[config.mk]
export PLATFORM = ihp-sg13g2
export DESIGN_NAME = bit_permute_pipe
export DESIGN_NICKNAME = d
export VERILOG_FILES = /design/src/rtl/bit_permute_pipe.sv
export SDC_FILE = /design/constraint.sdc
export NUM_CORES = 1
export LEC_CHECK = 0
export BUFFER_PORTS_ARGS = -buffer_cell sg13g2_buf_2
export CORE_MARGIN = 20
export CORE_UTILIZATION = 50
export CTS_BUF_LIST = sg13g2_buf_2
export CTS_CLUSTER_DIAMETER = 120
export DETAILED_ROUTE_END_ITERATION = 6
export GPL_ROUTABILITY_DRIVEN = 0
export PLACE_DENSITY = 0.73
export SLEW_MARGIN = 10
export SYNTH_ARGS = -nofsm -noshare
export SYNTH_HDL_FRONTEND = slang
export SYNTH_SLANG_ARGS = --single-unit
[constraint.sdc]
create_clock -name clk -period 1 [get_ports clk]
set_input_delay 0.2 -clock clk [delete_from_list [all_inputs] [get_ports clk]]
set_output_delay 0.2 -clock clk [all_outputs]
set_load 0.05 [all_outputs]
[src/rtl/bit_permute_pipe.sv]
// Purpose : two-stage bit-permutation unit (pass / full reverse / group reverse /
//           half swap) with a parallel leading-zero count of the original operand.
// Latency : 2 cycles from input handshake to out_valid; one transaction per cycle.
// Backpressure: valid/ready per stage; a stalled stage holds its registers, and
//           in_ready drops only when both stages are full and out_ready is low.
//
// Ports:
//   clk, rst               clock, synchronous active-high reset
//   in_valid/in_ready      upstream handshake; in_data operand, in_mode permutation
//   out_valid/out_ready    downstream handshake
//   out_data               permuted operand
//   out_lzc, out_zero      leading-zero count / all-zero flag of the original operand
module bit_permute_pipe #(
    parameter int WIDTH = 23,
    parameter int GROUP = 8,
    localparam int LZW = $clog2(WIDTH + 1)
) (
    input  logic             clk,
    input  logic             rst,
    input  logic             in_valid,
    output logic             in_ready,
    input  logic [WIDTH-1:0] in_data,
    input  logic [1:0]       in_mode,
    output logic             out_valid,
    input  logic             out_ready,
    output logic [WIDTH-1:0] out_data,
    output logic [LZW-1:0]   out_lzc,
    output logic             out_zero
);

    // Half split shared by the half-swap permutation and the two-part LZC.
    localparam int H    = WIDTH / 2;
    localparam int LO_W = H;
    localparam int HI_W = WIDTH - H;

    localparam logic [1:0] MODE_PASS = 2'b00;
    localparam logic [1:0] MODE_REV  = 2'b01;
    localparam logic [1:0] MODE_GRP  = 2'b10;
    localparam logic [1:0] MODE_HSW  = 2'b11;

    // Source bit for output bit i in group-reverse mode. Groups start at bit 0;
    // the top group may be short and is mirrored within its own size.
    function automatic int grp_src(input int i);
        int base;
        int size;
        base = (i / GROUP) * GROUP;
        size = ((WIDTH - base) < GROUP) ? (WIDTH - base) : GROUP;
        return base + size - 1 - (i - base);
    endfunction

    // Leading zeros within the upper part; HI_W when the part is empty of ones.
    function automatic logic [LZW-1:0] lzc_hi(input logic [HI_W-1:0] v);
        logic [LZW-1:0] n;
        n = LZW'(HI_W);
        // Scanning upward, the highest set bit is the last one to overwrite n.
        for (int i = 0; i < HI_W; i++) begin
            if (v[i]) n = LZW'(HI_W - 1 - i);
        end
        return n;
    endfunction

    function automatic logic [LZW-1:0] lzc_lo(input logic [LO_W-1:0] v);
        logic [LZW-1:0] n;
        n = LZW'(LO_W);
        for (int i = 0; i < LO_W; i++) begin
            if (v[i]) n = LZW'(LO_W - 1 - i);
        end
        return n;
    endfunction

    // ------------------------------------------------------------------
    // Handshake
    // ------------------------------------------------------------------
    logic s1_v;
    logic s2_v;
    logic s1_adv;
    logic s2_adv;
    logic accept;

    assign s2_adv   = !s2_v || out_ready;
    assign s1_adv   = !s1_v || s2_adv;
    assign in_ready = s1_adv;
    assign accept   = in_valid && in_ready;

    // ------------------------------------------------------------------
    // Stage 1 combinational: permutation and per-half LZC summaries
    // ------------------------------------------------------------------
    logic [WIDTH-1:0] perm;
    logic [WIDTH-1:0] full_rev;
    logic [WIDTH-1:0] grp_rev;
    logic [WIDTH-1:0] half_swap;
    logic [HI_W-1:0]  in_hi;
    logic [LO_W-1:0]  in_lo;

    assign in_hi     = in_data[WIDTH-1:H];
    assign in_lo     = in_data[H-1:0];
    assign half_swap = {in_lo, in_hi};

    always_comb begin
        full_rev = '0;
        grp_rev  = '0;
        for (int i = 0; i < WIDTH; i++) begin
            full_rev[i] = in_data[WIDTH-1-i];
            grp_rev[i]  = in_data[grp_src(i)];
        end
    end

    always_comb begin
        perm = in_data;
        unique case (in_mode)
            MODE_PASS: perm = in_data;
            MODE_REV:  perm = full_rev;
            MODE_GRP:  perm = grp_rev;
            MODE_HSW:  perm = half_swap;
            default:   perm = in_data;
        endcase
    end

    // ------------------------------------------------------------------
    // Pipeline registers
    // ------------------------------------------------------------------
    logic [WIDTH-1:0] s1_data;
    logic             s1_zero;
    logic             s1_hi_any;
    logic [LZW-1:0]   s1_hi_lzc;
    logic [LZW-1:0]   s1_lo_lzc;

    logic [WIDTH-1:0] s2_data;
    logic [LZW-1:0]   s2_lzc;
    logic             s2_zero;

    always_ff @(posedge clk) begin
        if (rst) begin
            s1_v      <= 1'b0;
            s1_data   <= '0;
            s1_zero   <= 1'b0;
            s1_hi_any <= 1'b0;
            s1_hi_lzc <= '0;
            s1_lo_lzc <= '0;
            s2_v      <= 1'b0;
            s2_data   <= '0;
            s2_lzc    <= '0;
            s2_zero   <= 1'b0;
        end else begin
            if (s1_adv) begin
                s1_v <= accept;
                if (accept) begin
                    s1_data   <= perm;
                    s1_zero   <= (in_data == '0);
                    s1_hi_any <= |in_hi;
                    s1_hi_lzc <= lzc_hi(in_hi);
                    s1_lo_lzc <= lzc_lo(in_lo);
                end
            end
            if (s2_adv) begin
                s2_v <= s1_v;
                if (s1_v) begin
                    s2_data <= s1_data;
                    s2_zero <= s1_zero;
                    // Any one in the upper half decides the count; otherwise the
                    // whole upper half is zeros and the lower half continues it.
                    s2_lzc  <= s1_hi_any ? s1_hi_lzc : (LZW'(HI_W) + s1_lo_lzc);
                end
            end
        end
    end

    assign out_valid = s2_v;
    assign out_data  = s2_data;
    assign out_lzc   = s2_lzc;
    assign out_zero  = s2_zero;

endmodule

==> metrics <==
status=finished, violations left; failing checks=max-fanout violations, negative setup slack; Chip Height=between 150 and 200 um; Comb power frac=13.1%; Row Count=29; Reg-to-Reg End=s1_hi_lzc[0]; wire length on Metal4=between 300 and 400 um; Post-Synthesis Cell Area=around 6400 um2; Die X=about 150 um; # placed instances=roughly 530; Final Worst Setup Slack=-0.0468 ns; clock slew at reported path FFs=roughly 0.06 ns; initial drt markers=about 120; Via Count=3132; ratio of cells with drive above 1 in the final layout=between 20% and 30%; nets@finish=a little under 600; H-Tree Depth=4; I/O pins=60; Final setup viols=1; Max Cap Viol=0; TritonRoute pass-1 iters=4; Yosys top cell area share=between 40% and 50%; wire per inst=roughly 23 um; r2r startpoint=out_valid; RSZ-0062 raised after global routing=yes; Endpoint, Worst Hold=s1_v; Post-synth top flop=dfrbpq_1; Clock Sinks=64; drt total wl=12.9 mm; routed wl Metal3=5.99 mm; root buffer cell=buf_2; Psw=0.00103 W; Tapcells=0; gr ovfl total=0; Startpoint Class=flop; Detail Placement HPWL=just over 10 mm; hold slack final=around 0.073 ns; clock skew=between 0.008 and 0.009 ns; Crit path required time=about 0.8 ns; Synth-to-Final Area Change=28.3%; crit path kind=reg2out; WHS Path Cells=3; core footprint=12400 um2; Post-DRT Antenna Nets=0; vias per cell=~5.5; Worst Tran Pin Value=0.202 ns; initial core utilization=51.9%; sequential area share after synthesis=48.7%; library cells used by synthesis=29; Final Cycle Share=105%; FF-to-FF setup slack=roughly 0.03 ns; Final Instance Area=just over 8000 um2; Metal2 wire length=about 6.5 mm; worst skew pair latency=slightly above 0.3 ns; Antenna diodes=0; Final Power=between 0.005 and 0.006 W; first-pass GRT wire length=~21 mm; CTS Buf Count=17; CP Max Fanout=2; GRT Resource Usage Total=between 7 and 8%; Worst Hold Class=in2reg; cell taking the most area after synthesis=dfrbpq_1; hold path startpoint=in_valid; final cell count without fillers=567; Synth Register Bits=64; Placed Area=~8000 um2; sequential share of power=around two thirds; residual DRC count=0; clock tree from TritonCTS=done; ranking of synthesized cells by area=dfrbpq_1 49%, mux4_1 12%, nand2_1 7.4%, nor2_1 6.2%, a21oi_1 5.2%; Mapped Avg Cell Area=17.6 um2; Synth top cells by count=66 x nand2_1, 64 x dfrbpq_1, 55 x nor2_1; largest net degree at the start of global routing=17; Crit. End Element=output port; maximum clock insertion buffer count=2; total internal power=approximately 0.0045 W; initial antenna violation count=0; Synth Instances=approximately 370; Final min period=1.05 ns; synth warn=1; Pwr per Cell Area=between 600 and 700 nW/um2; Rel. slew slack=between 90 and 100%; vias in the first global route=roughly 3400; Hold Vio Cnt, Final=0; max-fanout violation count=1; FMAX=approximately 960 MHz; top-count cell post-synth=nand2_1; R2R cell count=7; Final Max Slew Viols=0; Port Buffers=approximately 60; leak pwr=307 nW; Crit path arrival time=around 0.85 ns; sw frac=18.5%; Clk network pwr share=about 22%; die area=~24000 um2; cts hold-fix bufs=0; peak supply drop=around 13 mV
[metal layers]
| metal | vias up | global-route usage (%) | part of all wire (%) |
|---|---|---|---|
| Metal1 | 1661 | - | - |
| Metal2 | 1409 | 18.7 | 50 |
| Metal3 | 62 | 13.0 | 47 |
| Metal4 | 0 | 0.0777 | 3.0 |
| Metal5 | - | 0 | 0 |
[power by group through the flow]
| stage | Combinational, W | Sequential, W | Clock, W |
|---|---|---|---|
| 2_1_floorplan | 0.000390 | 0.00374 | 0 |
| 3_3_place_gp | 0.000698 | 0.00369 | 0 |
| 3_5_place_dp | 0.000711 | 0.00369 | 0 |
| 4_1_cts | 0.000718 | 0.00363 | 0.00124 |
| 5_1_grt | 0.000796 | 0.00364 | 0.00135 |
| 6_report | 0.000731 | 0.00363 | 0.00121 |
[per-stage QoR]
stage	TNS, ns	setup slack, ns	util [%]
floorplan	-9.83	-0.310	-
CTS	-0.0212	-0.0212	66.2
detailed placement	-0.110	-0.0582	63.5
global placement	-0.00377	-0.00177	63.5
global route	-0.326	-0.128	66.6
finish	-0.0468	-0.0468	66.6
[worst max-delay path: stages, from the launching register on]
cell and delay (ns):
dfrbpq_2 0.20, nand3b_1 0.12, buf_2 0.12, buf_8 0.09
[worst max path at each step]
stage | start | end | slack (ns) | cells after the start
finish | out_valid | in_ready | -0.05 | 3
global route | out_valid | in_ready | -0.13 | 3
CTS | out_valid | in_ready | -0.02 | 3
detailed placement | in_data[15] | s1_zero | -0.06 | 6
global placement | out_ready | s1_hi_any | -0.002 | 6
floorplan | out_valid | s1_hi_lzc[1] | -0.31 | 5
[cells in the final DEF, fill, tap and decap left out, types with 3 or more instances in the layout]
| cell | synthesis | layout |
|---|---|---|
| dfrbpq_1 | 64 | 62 |
| mux4_1 | 20 | 20 |
| or3_1 | 3 | 3 |
| o21ai_1 | 10 | 10 |
| or2_1 | 7 | 7 |
| buf_2 | 6 | 104 |
| nor4_1 | 5 | 5 |
| a21oi_1 | 37 | 36 |
| buf_8 | 4 | 15 |
| mux2_1 | 8 | 8 |
| buf_1 | 10 | 43 |
| nor2_1 | 55 | 55 |
| nand2_2 | 1 | 3 |
| nand2_1 | 66 | 64 |
| nand2b_1 | 4 | 4 |
| inv_1 | 9 | 9 |
| nand3b_1 | 5 | 5 |
| nor3_1 | 26 | 26 |
| tiehi | 1 | 64 |
| buf_4 | 8 | 5 |
[cells by family (layout without fill, tap and decap cells)]
kind of cell    Yosys count  after routing  share of synthesized area [%]
xor+xnor                  1              1                          0.225
buf+inv                  37            176                           6.00
flops                    64             64                           48.7
simple gates            182            182                           23.2
mux                      28             28                           14.1
compound gates           52             52                           7.64
other cells               1             64                          0.113
[what timing repair did]
| action | in CTS | in global routing |
|---|---|---|
| pin swaps | 1 | 4 |
| setup buffers | 4 | 2 |
| endpoints found under the setup margin | 1 | 32 |
| resized for setup | 4 | 7 |
| gates cloned | 0 | 0 |
[state kept, by name (all words and copies together) (netlist names)]
name       cells
out_data      23
s1_data       23
out_lzc        5
s1_hi_lzc      4
s1_lo_lzc      4
out_valid      1
out_zero       1
s1_hi_any      1
s1_v           1
s1_zero        1
[layout make-up]
| type | instances | area, um2 |
|---|---|---|
| fillers | 616 | 4150 |
| flip-flops and latches | 64 | 3140 |
| multi-input cells | 263 | 2930 |
| repair buffers | 135 | 1390 |
| tie cells | 64 | 464 |
| clock buffers | 32 | 290 |
| inverters | 9 | 49.0 |
(Power assumes the default switching activity.)
